<file path="src/rtl/counter_pkg.sv">
// counter_pkg: counter op encoding shared by counter/timer blocks
package counter_pkg;
  typedef logic [1:0] op_t;
  localparam op_t OP_HOLD = 2'b00;
  localparam op_t OP_UP   = 2'b01;
  localparam op_t OP_DOWN = 2'b10;
  localparam op_t OP_LOAD = 2'b11;
endpackage

</file>
<file path="src/rtl/counter_next_calc.sv">
// counter_next_calc: next count and wrap flag for a modulo-N up/down counter
// UPDOWN_MOD_COUNTER_SAT_EN selects saturating instead of wrapping steps
module counter_next_calc
  import counter_pkg::*;
#(
  parameter int CNT_WIDTH = 8,
  parameter int CNT_MOD   = 2 ** CNT_WIDTH
) (
  input  logic [CNT_WIDTH-1:0] cur,
  input  op_t                  op,
  input  logic                 en,
  input  logic [CNT_WIDTH-1:0] load_val,
  output logic [CNT_WIDTH-1:0] nxt,
  output logic                 wrap
);
  localparam logic [CNT_WIDTH:0]   MOD_X = (CNT_WIDTH + 1)'(CNT_MOD);
  localparam logic [CNT_WIDTH-1:0] MAX   = CNT_WIDTH'(CNT_MOD - 1);
  logic                 up, dn, at_max, at_min;
  logic [CNT_WIDTH-1:0] clamp, up_val, dn_val;
  assign up     = en && op == OP_UP;
  assign dn     = en && op == OP_DOWN;
  assign at_max = cur == MAX;
  assign at_min = cur == '0;
  // widened compare so a full-range modulus never clamps
  assign clamp  = ({1'b0, load_val} >= MOD_X) ? MAX : load_val;
`ifdef UPDOWN_MOD_COUNTER_SAT_EN
  assign up_val = at_max ? cur : cur + CNT_WIDTH'(1);
  assign dn_val = at_min ? cur : cur - CNT_WIDTH'(1);
  assign wrap   = 1'b0;
`else
  assign up_val = at_max ? '0 : cur + CNT_WIDTH'(1);
  assign dn_val = at_min ? MAX : cur - CNT_WIDTH'(1);
  assign wrap   = (up && at_max) || (dn && at_min);
`endif
  always_comb begin
    nxt = cur;
    nxt = op == OP_LOAD ? clamp : up ? up_val : dn ? dn_val : cur;
  end
endmodule

</file>
<file path="src/rtl/updown_mod_counter.sv">
// updown_mod_counter: modulo-N up/down counter with load, clear, wrap pulse and min/max flags
// UPDOWN_MOD_COUNTER_SAT_EN selects saturating mode (Wrap stays 0)
module updown_mod_counter #(
  parameter int CNT_WIDTH = 8,
  parameter int CNT_MOD   = 2 ** CNT_WIDTH,
  parameter int RESET_VAL = 0
) (
  input  logic                 Clk,
  input  logic                 Reset,
  input  logic                 Clear,
  input  logic                 En,
  input  logic [1:0]           CounterOp,
  input  logic [CNT_WIDTH-1:0] LoadVal,
  output logic [CNT_WIDTH-1:0] CounterOut,
  output logic                 Wrap,
  output logic                 AtMax,
  output logic                 AtMin
);
  localparam logic [CNT_WIDTH-1:0] RST_V = CNT_WIDTH'(RESET_VAL);
  localparam logic [CNT_WIDTH-1:0] MAX   = CNT_WIDTH'(CNT_MOD - 1);
  logic [CNT_WIDTH-1:0] nxt;
  logic                 wrap_nxt;
  counter_next_calc #(.CNT_WIDTH(CNT_WIDTH), .CNT_MOD(CNT_MOD)) u_next (
    .cur(CounterOut),
    .op(CounterOp),
    .en(En),
    .load_val(LoadVal),
    .nxt(nxt),
    .wrap(wrap_nxt)
  );
  always_ff @(posedge Clk or posedge Reset) begin
    if (Reset) begin
      CounterOut <= RST_V;
      Wrap       <= 1'b0;
    end else if (Clear) begin
      CounterOut <= RST_V;
      Wrap       <= 1'b0;
    end else begin
      CounterOut <= nxt;
      Wrap       <= wrap_nxt;
    end
  end
  assign AtMax = CounterOut == MAX;
  assign AtMin = CounterOut == '0;
endmodule

</file>
<file path="config.mk">
export PLATFORM = ihp-sg13g2
export DESIGN_NAME = updown_mod_counter
export DESIGN_NICKNAME = d
export VERILOG_FILES = /design/src/rtl/counter_pkg.sv /design/src/rtl/counter_next_calc.sv /design/src/rtl/updown_mod_counter.sv
export SDC_FILE = /design/constraint.sdc
export NUM_CORES = 1
export LEC_CHECK = 0
export BUFFER_PORTS_ARGS = -buffer_cell sg13g2_buf_2
export CAP_MARGIN = 20
export CELL_PAD_IN_SITES_DETAIL_PLACEMENT = 0
export CELL_PAD_IN_SITES_GLOBAL_PLACEMENT = 1
export CORE_AREA = 22 22 85 88
export DETAILED_ROUTE_END_ITERATION = 16
export DIE_AREA = 0 0 107 110
export PLACE_DENSITY_LB_ADDON = 0.2
export SLEW_MARGIN = 10
export SYNTH_ARGS = -nofsm -noshare
export SYNTH_HDL_FRONTEND = slang
export SYNTH_SLANG_ARGS = --single-unit
</file>
<file path="constraint.sdc">
create_clock -name Clk -period 1 [get_ports Clk]
set_clock_uncertainty 0.05 [all_clocks]
set_input_delay 0.1 -clock Clk [delete_from_list [all_inputs] [get_ports Clk]]
set_output_delay 0.1 -clock Clk [all_outputs]
set_load 0.05 [all_outputs]
</file>
==> impl_metrics.json, run 1 <==
{
  "rsz0062_at_grt": "true",
  "layout-drive-gt1-share_pct": 34.7,
  "io_buffers": 24,
  "ioPinCount": 25,
  "status": "complete, but fails checks",
  "dr.first_iter.drc_count": 42,
  "yosys_warnings": 1,
  "firstDrtPassIters": 4,
  "synth_xor_area_share_pct": 2.26,
  "crit_type": "register to register",
  "r2r-start": "CounterOut[1]",
  "tightest_slew_ps": 218,
  "cts_buffers": 3,
  "r2r_cells": 5,
  "synth_area_um2": 1280,
  "grt_overflow": 0,
  "worstPathCellList": "nand4_1 -> buf_1 -> or4_1 -> a221oi_1 -> nand3b_1",
  "drv_cap": 0,
  "place_congestion": 0.469,
  "drv_fanout": 0,
  "min_period_over_period_pct": 107,
  "hp-class": "primary input to register",
  "die_x_um": 107,
  "path_clk_slew_ps": 60,
  "syn-num-nets": 103,
  "cp_max_fo": 3,
  "wire_per_inst_um": 24.6,
  "synth_simple_gate_area_share_pct": 39.3,
  "crit_buf_inv": 1,
  "max-slew-margin-rel_pct": 91.3,
  "switching_power_mw": 0.450,
  "viasPerCell": 6.11,
  "slew_viol_final": 0,
  "netlist_instances": 89,
  "syn_avg_cell_area_um2": 14.4,
  "power_frac_seq_pct": 47.2,
  "design.core.area_um2": 4040,
  "routed_wl_mm": 3.61,
  "path_depth": 5,
  "antenna_found_initial": 0,
  "rows": 17,
  "finalHoldViolations": 0,
  "ys_seq_area_share_pct": 34.4,
  "tap_cells": 0,
  "finalPower_mw": 1.31,
  "worst-r2r-setup-slack_ps": -70,
  "startpoint": "CounterOut[1]",
  "num-fill-cells": 259,
  "synth_compound_area_share_pct": 18.8,
  "via_count": 898,
  "critPathCapture": "CounterOut[7]",
  "crit_path_end_kind": "register",
  "post-place-ws_ps": -17.8,
  "fmax_mhz": 932,
  "htreeDepth": 1,
  "whs_path_depth": 2,
  "fin_ws_ps": -73.1,
  "ys_ff_latch": 9,
  "grt_pass1_wl_mm": 5.48,
  "min_period_ps": 1070,
  "start_kind": "register",
  "nets": 162,
  "synth.area.mux_share_pct": 0,
  "crit_family": "simple AND/OR/NAND/NOR gates",
  "synth_comb_area_leader": "simple AND/OR/NAND/NOR gates",
  "grt_start_max_net_pins": 9,
  "power_frac_comb_pct": 41.5,
  "final_antenna_net_count": 0,
  "violations": "negative setup slack",
  "setup_viol": 6,
  "cpPeakStageDelay_ps": 210,
  "dp_hpwl_mm": 2.91,
  "worstSkewPairLatency_ps": 160,
  "antenna-diode-count": 0,
  "cts-root-to-sink-buffers": 2,
  "worstPathArrival_ps": 1070,
  "worst_path_max_delay_cell": "dfrbpq_2",
  "floorplan.die.height_um": 110,
  "p_sw_share_pct": 34.3,
  "power_per_cell_area_nw_per_um2": 708,
  "seq_area_um2": 450,
  "grt_pass1_vias": 869,
  "cts_tree": "built",
  "clockRootBuffer": "buf_2",
  "syn_to_final_growth_pct": 44.4,
  "multi_input_comb_area_um2": 789,
  "fp.dieArea_um2": 11800,
  "critPathRequiredTime_ps": 1000,
  "grtUsageTotal_pct": 4.31,
  "internal-power_mw": 0.862,
  "peakVddDrop_mv": 4.40,
  "cts.sinks": 9,
  "p_clk_share_pct": 11.2,
  "static-leakage-power_nw": 144,
  "initial_utilization_pct": 31.7,
  "yosys.cell_types.count": 22,
  "remaining_drc_errors": 0,
  "r2r-end": "CounterOut[7]"
}
## state kept, by name, summed over array words and instances, names as in the netlist
name and count:
CounterOut 8, Wrap 1
## Yosys cell counts
library cell	number	area share (%)
and3_1	2	2.0
nor4_2	1	1.7
nor3_1	2	1.4
buf_1	2	1.1
buf_4	1	1.1
a221oi_1	8	9.1
or3_1	4	4.0
a22oi_1	7	5.9
nand2_1	7	4.0
a21o_1	1	0.99
inv_1	7	3.0
nor2b_1	2	1.4
nand3_1	4	2.8
or4_1	2	2.3
a21oi_1	4	2.8
xnor2_1	2	2.3
dfrbpq_1	9	34
or2_1	1	0.71
nand2b_1	4	2.8
nand3b_1	7	6.9
nand4_1	9	7.6
nor2_1	3	1.7
## per-stage QoR
stage / hold slack, ps / cells / TNS [ps] / util, % / cell area (um2)
final: 34.1 / 147 / -228 / 45.8 / 1850
after global routing: 28.9 / 147 / -710 / 45.8 / 1850
after CTS: 26.8 / 144 / -253 / 44.8 / 1810
after detailed placement: 210 / 137 / -31.1 / 42.5 / 1720
after global placement: 212 / 137 / -5.54 / 42.5 / 1720
after floorplan: 108 / 89 / -373 / - / 1300
## layout by cell type, fill, tap and decap left out
cell type | Yosys | layout
or2_1 | 1 | 1
or4_1 | 2 | 2
nor3_1 | 2 | 1
dfrbpq_2 | 0 | 5
nand2_2 | 0 | 1
or3_1 | 4 | 4
buf_2 | 0 | 33
nor2b_1 | 2 | 2
and3_2 | 0 | 1
xnor2_1 | 2 | 2
buf_1 | 2 | 21
nand4_1 | 9 | 9
nor2_2 | 0 | 1
nand2b_1 | 4 | 4
nor4_2 | 1 | 1
inv_1 | 7 | 6
nand2_1 | 7 | 6
nand3_1 | 4 | 4
nor3_2 | 0 | 1
inv_2 | 0 | 2
buf_4 | 1 | 3
buf_8 | 0 | 3
dfrbpq_1 | 9 | 4
and3_1 | 2 | 1
nor2_1 | 3 | 2
nand3b_1 | 7 | 7
a221oi_1 | 8 | 8
a21o_1 | 1 | 1
a22oi_1 | 7 | 7
a21oi_1 | 4 | 4
## logic make-up (layout without fill, tap and decap cells)
logic type                Yosys count  after routing
AOI/OAI and AO/OA                  20             20
and+or+nand+nor                    48             48
buffers and inverters              10             68
xor gates and xnor gates            2              2
DFF                                 9              9
## routing by layer
layer	global-route usage, %	up-vias	wire length, um
Metal5	0	-	0
Metal3	6.08	20	1410
Metal1	-	472	-
Metal2	11.8	406	2140
Metal4	0	0	62
## power groups by stage
stage / clock network (mW) / registers [mW] / logic, mW
floorplan: 0 / 0.747 / 0.186
global placement: 0 / 0.628 / 0.487
detailed placement: 0 / 0.629 / 0.495
CTS: 0.155 / 0.620 / 0.525
global route: 0.167 / 0.625 / 0.590
finish: 0.147 / 0.620 / 0.545
## area by class of cell
cell class | instances | area share, %
inverter | 7 | 2.25
clock inverter | 1 | 0.294
timing repair buffer | 57 | 29.1
multi-input combinational | 70 | 42.6
clock buffer | 3 | 1.47
sequential | 9 | 24.3
## worst min path at each step
stage / slack (ps) / end / start
after floorplan: 110 / Wrap / Clear
after global placement: 210 / Wrap / Clear
after detailed placement: 210 / Wrap / Clear
after CTS: 30 / Wrap / Clear
after global routing: 30 / Wrap / Clear
final: 30 / Wrap / Clear
## repair_timing
item,in CTS,in global routing
pin swaps,7,4
resized for setup,8,5
hold buffers,0,0
setup buffers,3,3
endpoints found under the setup margin,7,8
## worst reg2reg max path: cells and delay by family, from the launching register on
family                 cells  stage delay, ps
and+or+nand+nor            3             460
DFF                        1             210
buffers and inverters      1             120
AOI/OAI and AO/OA          1             120
No activity file was read; power rests on OpenSTA's default activity.
==> run 2, diff against run 1 <==
==> constraint.sdc (replaced) <==
create_clock -name Clk -period 0.9 [get_ports Clk]
set_clock_uncertainty 0.05 [all_clocks]
set_input_delay 0.09 -clock Clk [delete_from_list [all_inputs] [get_ports Clk]]
set_output_delay 0.09 -clock Clk [all_outputs]
set_load 0.05 [all_outputs]
==> impl_metrics.json, run 2 (same netlist as run 1, synthesis figures left out) <==
{
  "wl_metal4_um": 75,
  "power_per_cell_area_nw_per_um2": 758,
  "die_x_um": 107,
  "final_core_util_pct": 51.3,
  "startpoint": "CounterOut[4]",
  "static-leakage-power_nw": 132,
  "grt_pass1_wl_mm": 6.36,
  "finalPower_mw": 1.57,
  "layout.cells.most_common": "buf_2",
  "dr.first_iter.drc_count": 34,
  "grtUsageTotal_pct": 5.03,
  "final_antenna_net_count": 0,
  "rows": 17,
  "internal-power_mw": 1.02,
  "p_clk_share_pct": 11.3,
  "r2r_cells": 6,
  "crit_type": "register to register",
  "layout-drive-gt1-share_pct": 35.9,
  "hp-class": "primary input to register",
  "worstSkewPairLatency_ps": 170,
  "via_count": 941,
  "final_cell_mix": "buf_2 (38), buf_1 (34), nand4_1 (9), a221oi_1 (8)",
  "cp_max_fo": 3,
  "viasPerCell": 5.63,
  "critPathRequiredTime_ps": 910,
  "nets": 182,
  "routed_wl_mm": 4.16,
  "drv_cap": 0,
  "wire_per_inst_um": 24.9,
  "dp_hpwl_mm": 3.13,
  "grt_pass1_vias": 1004,
  "clockRootBuffer": "buf_2",
  "min_period_ps": 1090,
  "cts_hold_buf": 0,
  "ioPinCount": 25,
  "cts_buffers": 3,
  "firstDrtPassIters": 6,
  "wl_metal3_mm": 1.65,
  "slew_viol_final": 0,
  "dr.max_layer_used": "Metal4",
  "whs_ps": 13.7,
  "cts.sinks": 9,
  "tightest_slew_ps": 167,
  "design.core.area_um2": 4040,
  "rsz0062_at_grt": "true",
  "fp.dieArea_um2": 11800,
  "fin_ws_ps": -190,
  "start_kind": "register",
  "path_clk_slew_ps": 70,
  "syn_to_final_growth_pct": 61.7,
  "violations": "negative setup slack",
  "max-slew-margin-rel_pct": 93.4,
  "worstPathArrival_ps": 1100,
  "switching_power_mw": 0.549,
  "fmax_mhz": 917,
  "antenna_found_initial": 0,
  "largest_register_ffs": 8,
  "p_sw_share_pct": 34.9,
  "power_frac_comb_pct": 44.9,
  "setup_viol": 10,
  "critPathCapture": "CounterOut[6]",
  "reg_top3": "CounterOut: 8 flops, Wrap: 1 flops",
  "worst-r2r-setup-slack_ps": -190,
  "remaining_drc_errors": 0,
  "grt_overflow": 0,
  "grt_start_max_net_pins": 9,
  "initial_utilization_pct": 31.7,
  "place_congestion": 0.485,
  "finalHoldViolations": 0,
  "cts-root-to-sink-buffers": 2,
  "crit_path_end_kind": "register",
  "antenna-diode-count": 0,
  "r2r-end": "CounterOut[6]",
  "metal2_length_mm": 2.44,
  "drv_fanout": 0,
  "status": "complete, but fails checks",
  "cts_tree": "built",
  "tap_cells": 0,
  "htreeDepth": 1,
  "power_frac_seq_pct": 43.8,
  "peakVddDrop_mv": 4.78,
  "floorplan.die.height_um": 110,
  "r2r-start": "CounterOut[4]",
  "min_period_over_period_pct": 121,
  "io_buffers": 24,
  "regMostFlops": "CounterOut"
}
==> run 2: worst min-delay path by stage <==
stage	to	slack, ps	cells past startpoint	start
5_1_grt	Wrap	3	2	Clear
3_5_place_dp	Wrap	200	2	Clear
2_1_floorplan	Wrap	100	1	Clear
3_3_place_gp	Wrap	190	2	Clear
4_1_cts	Wrap	8	2	Clear
6_report	Wrap	10	2	Clear
==> run 2: stage by stage <==
step / cells / instance area (um2) / worst slack, ps / setup TNS (ps)
global placement: 155 / 1880 / -129 / -775
CTS: 166 / 2010 / -180 / -1290
floorplan: 89 / 1310 / -301 / -872
detailed placement: 155 / 1880 / -144 / -957
global route: 167 / 2070 / -276 / -2020
finish: 167 / 2070 / -190 / -1340
==> run 2: metal layers <==
metal / global-route usage [%] / vias up
Metal2: 13.4 / 412
Metal1: - / 509
Metal5: 0 / -
Metal3: 7.36 / 20
Metal4: 0 / 0
==> run 2: layout make-up <==
class,count,area [um2]
repair buffers,77,744
fillers,266,1970
flip-flops and latches,9,450
multi-input cells,70,797
clock inverters,1,5.44
inverters,7,50.8
clock buffers,3,27.2
==> run 2: critical path, stage by stage (launching register included) <==
cell and delay (ps):
dfrbpq_2 210, buf_1 80, nor4_2 190, buf_2 130, nand3_1 100, a221oi_1 140
nand3b_1 90
==> run 2: power by group through the flow <==
| stage | combinational [mW] | clock (mW) | sequential (mW) |
|---|---|---|---|
| 4_1_cts | 0.656 | 0.179 | 0.685 |
| 3_3_place_gp | 0.594 | 0 | 0.695 |
| 3_5_place_dp | 0.599 | 0 | 0.699 |
| 6_report | 0.706 | 0.178 | 0.688 |
| 2_1_floorplan | 0.210 | 0 | 0.832 |
| 5_1_grt | 0.766 | 0.198 | 0.695 |
==> run 2: repair_timing <==
action,in CTS,in global routing
pin swaps,12,6
endpoints found under the hold margin,0,0
setup endpoints to repair,10,10
resized for setup,10,7
setup buffers,8,1
==> run 3, diff against run 2 <==
--- a/config.mk
+++ b/config.mk
@@ -5,13 +5,13 @@
 export SDC_FILE = /design/constraint.sdc
 export NUM_CORES = 1
 export LEC_CHECK = 0
-export BUFFER_PORTS_ARGS = -buffer_cell sg13g2_buf_2
 export CAP_MARGIN = 20
 export CELL_PAD_IN_SITES_DETAIL_PLACEMENT = 0
 export CELL_PAD_IN_SITES_GLOBAL_PLACEMENT = 1
 export CORE_AREA = 22 22 85 88
 export DETAILED_ROUTE_END_ITERATION = 16
 export DIE_AREA = 0 0 107 110
+export DONT_BUFFER_PORTS = 1
 export PLACE_DENSITY_LB_ADDON = 0.2
 export SLEW_MARGIN = 10
 export SYNTH_ARGS = -nofsm -noshare
==> impl_metrics.json, run 3 (same netlist as run 1, synthesis figures left out) <==
{
  "status": "complete, but fails checks",
  "violations": "negative setup slack",
  "setup_viol": 10,
  "whs_path_depth": 2,
  "hp-start": "LoadVal[6]",
  "crit_buf_inv": 2,
  "slew_viol_final": 0,
  "tightest_slew_ps": 283,
  "regMostFlops": "CounterOut",
  "finalPower_mw": 1.57,
  "cpPeakStageDelay_ps": 220,
  "viasPerCell": 6.04,
  "power_per_cell_area_nw_per_um2": 783,
  "cts_tree": "built",
  "layout-drive-gt1-share_pct": 23.9,
  "tap_cells": 0,
  "hp-class": "primary input to register",
  "grtUsageTotal_pct": 4.73,
  "fp.dieArea_um2": 11800,
  "io_buffers": 0,
  "floorplan.die.height_um": 110,
  "hold_end": "CounterOut[6]",
  "wire_per_inst_um": 24.4,
  "htreeDepth": 1,
  "crit_type": "register to register",
  "remaining_drc_errors": 0,
  "largest_register_ffs": 8,
  "dp.cells": 140,
  "final_core_util_pct": 49.7,
  "r2r-end": "CounterOut[7]",
  "peakVddDrop_mv": 5.52,
  "critPathRequiredTime_ps": 900,
  "worst-r2r-setup-slack_ps": -160,
  "dp_hpwl_mm": 2.94,
  "grt_pass1_wl_mm": 5.99,
  "cts_buffers": 3,
  "worstSkewPairLatency_ps": 170,
  "fin_ws_ps": -161,
  "initial_utilization_pct": 31.7,
  "layout.cells.most_common": "buf_1",
  "cts-root-to-sink-buffers": 2,
  "post-place-ws_ps": -111,
  "crit_path_end_kind": "register",
  "grt_overflow": 0,
  "worstPathCellList": "buf_1 -> nor4_2 -> buf_2 -> nand4_1 -> a221oi_1 -> nand3b_1",
  "syn_to_final_growth_pct": 56.4,
  "die_x_um": 107,
  "place_congestion": 0.494,
  "clockRootBuffer": "buf_2",
  "crit_family": "simple AND/OR/NAND/NOR gates",
  "fmax_mhz": 942,
  "r2r_cells": 6,
  "cp_max_fo": 3,
  "reg_top3": "CounterOut: 8 flops, Wrap: 1 flops",
  "design.core.area_um2": 4040,
  "ioPinCount": 25,
  "nets": 170,
  "r2r-start": "CounterOut[1]",
  "static-leakage-power_nw": 140,
  "start_kind": "register",
  "rsz0062_at_grt": "true",
  "final_antenna_net_count": 0,
  "finalHoldViolations": 0,
  "max-slew-margin-rel_pct": 88.7,
  "grt_start_max_net_pins": 9,
  "drv_fanout": 0,
  "place_area_um2": 1730,
  "drv_cap": 0,
  "via_count": 936,
  "rows": 17,
  "cts.sinks": 9,
  "final_cell_mix": "buf_1 (43), buf_2 (14), nand4_1 (9), a221oi_1 (8)",
  "antenna_found_initial": 0,
  "routed_wl_mm": 3.79,
  "min_period_ps": 1060,
  "antenna-diode-count": 0,
  "grt_pass1_vias": 929,
  "fin_cells": 155,
  "firstDrtPassIters": 5,
  "dr.first_iter.drc_count": 43,
  "path_clk_slew_ps": 70,
  "worst_path_max_delay_cell": "dfrbpq_2",
  "min_period_over_period_pct": 118,
  "postLayoutCellArea_um2": 2010,
  "worstPathArrival_ps": 1070
}
==> run 3: through the flow <==
step	setup TNS (ps)	hold slack, ps
3_3_place_gp	-433	109
3_5_place_dp	-479	106
2_1_floorplan	-872	98.1
4_1_cts	-932	3.51
6_report	-1100	11.8
5_1_grt	-1820	15.6
==> run 3: worst max-delay path by stage <==
stage	from	end	cells past startpoint
finish	CounterOut[1]	CounterOut[7]	6
global route	CounterOut[1]	AtMax	5
CTS	CounterOut[1]	AtMax	5
detailed placement	CounterOut[1]	CounterOut[7]	4
global placement	CounterOut[4]	CounterOut[7]	4
floorplan	CounterOut[2]	Wrap	4
==> run 3: power breakdown <==
group | switching (mW) | internal, mW
Combinational | 0.384 | 0.322
Sequential | 0.0500 | 0.645
Clock | 0.101 | 0.0700
Total | 0.535 | 1.04
==> run 3: layout make-up <==
type | count | area (um2)
Multi-Input combinational cell | 70 | 800
Fill cell | 248 | 2030
Clock buffer | 3 | 27.2
Inverter | 7 | 58.1
Sequential cell | 9 | 452
Clock inverter | 1 | 5.44
Timing Repair Buffer | 65 | 664
==> run 3: worst reg2reg max path: stages, from the launching register on <==
cell and delay (ps):
dfrbpq_2 220, buf_1 80, nor4_2 110, buf_2 120
nand4_1 130, a221oi_1 150, nand3b_1 90
==> run 3: repair_timing <==
| action | 4_1_cts | 5_1_grt |
|---|---|---|
| endpoints found under the setup margin | 10 | 11 |
| gates resized for setup | 15 | 5 |
| hold buffers | 2 | 2 |
| setup buffers | 5 | 2 |
| endpoints found under the hold margin | 1 | 2 |
| pin swaps | 11 | 9 |
==> run 3: layer usage <==
metal,GRT usage [%],wire [um],up-vias
Metal5,0,28,-
Metal4,0,73,5
Metal3,7.32,1610,23
Metal2,12.1,2080,422
Metal1,-,-,486
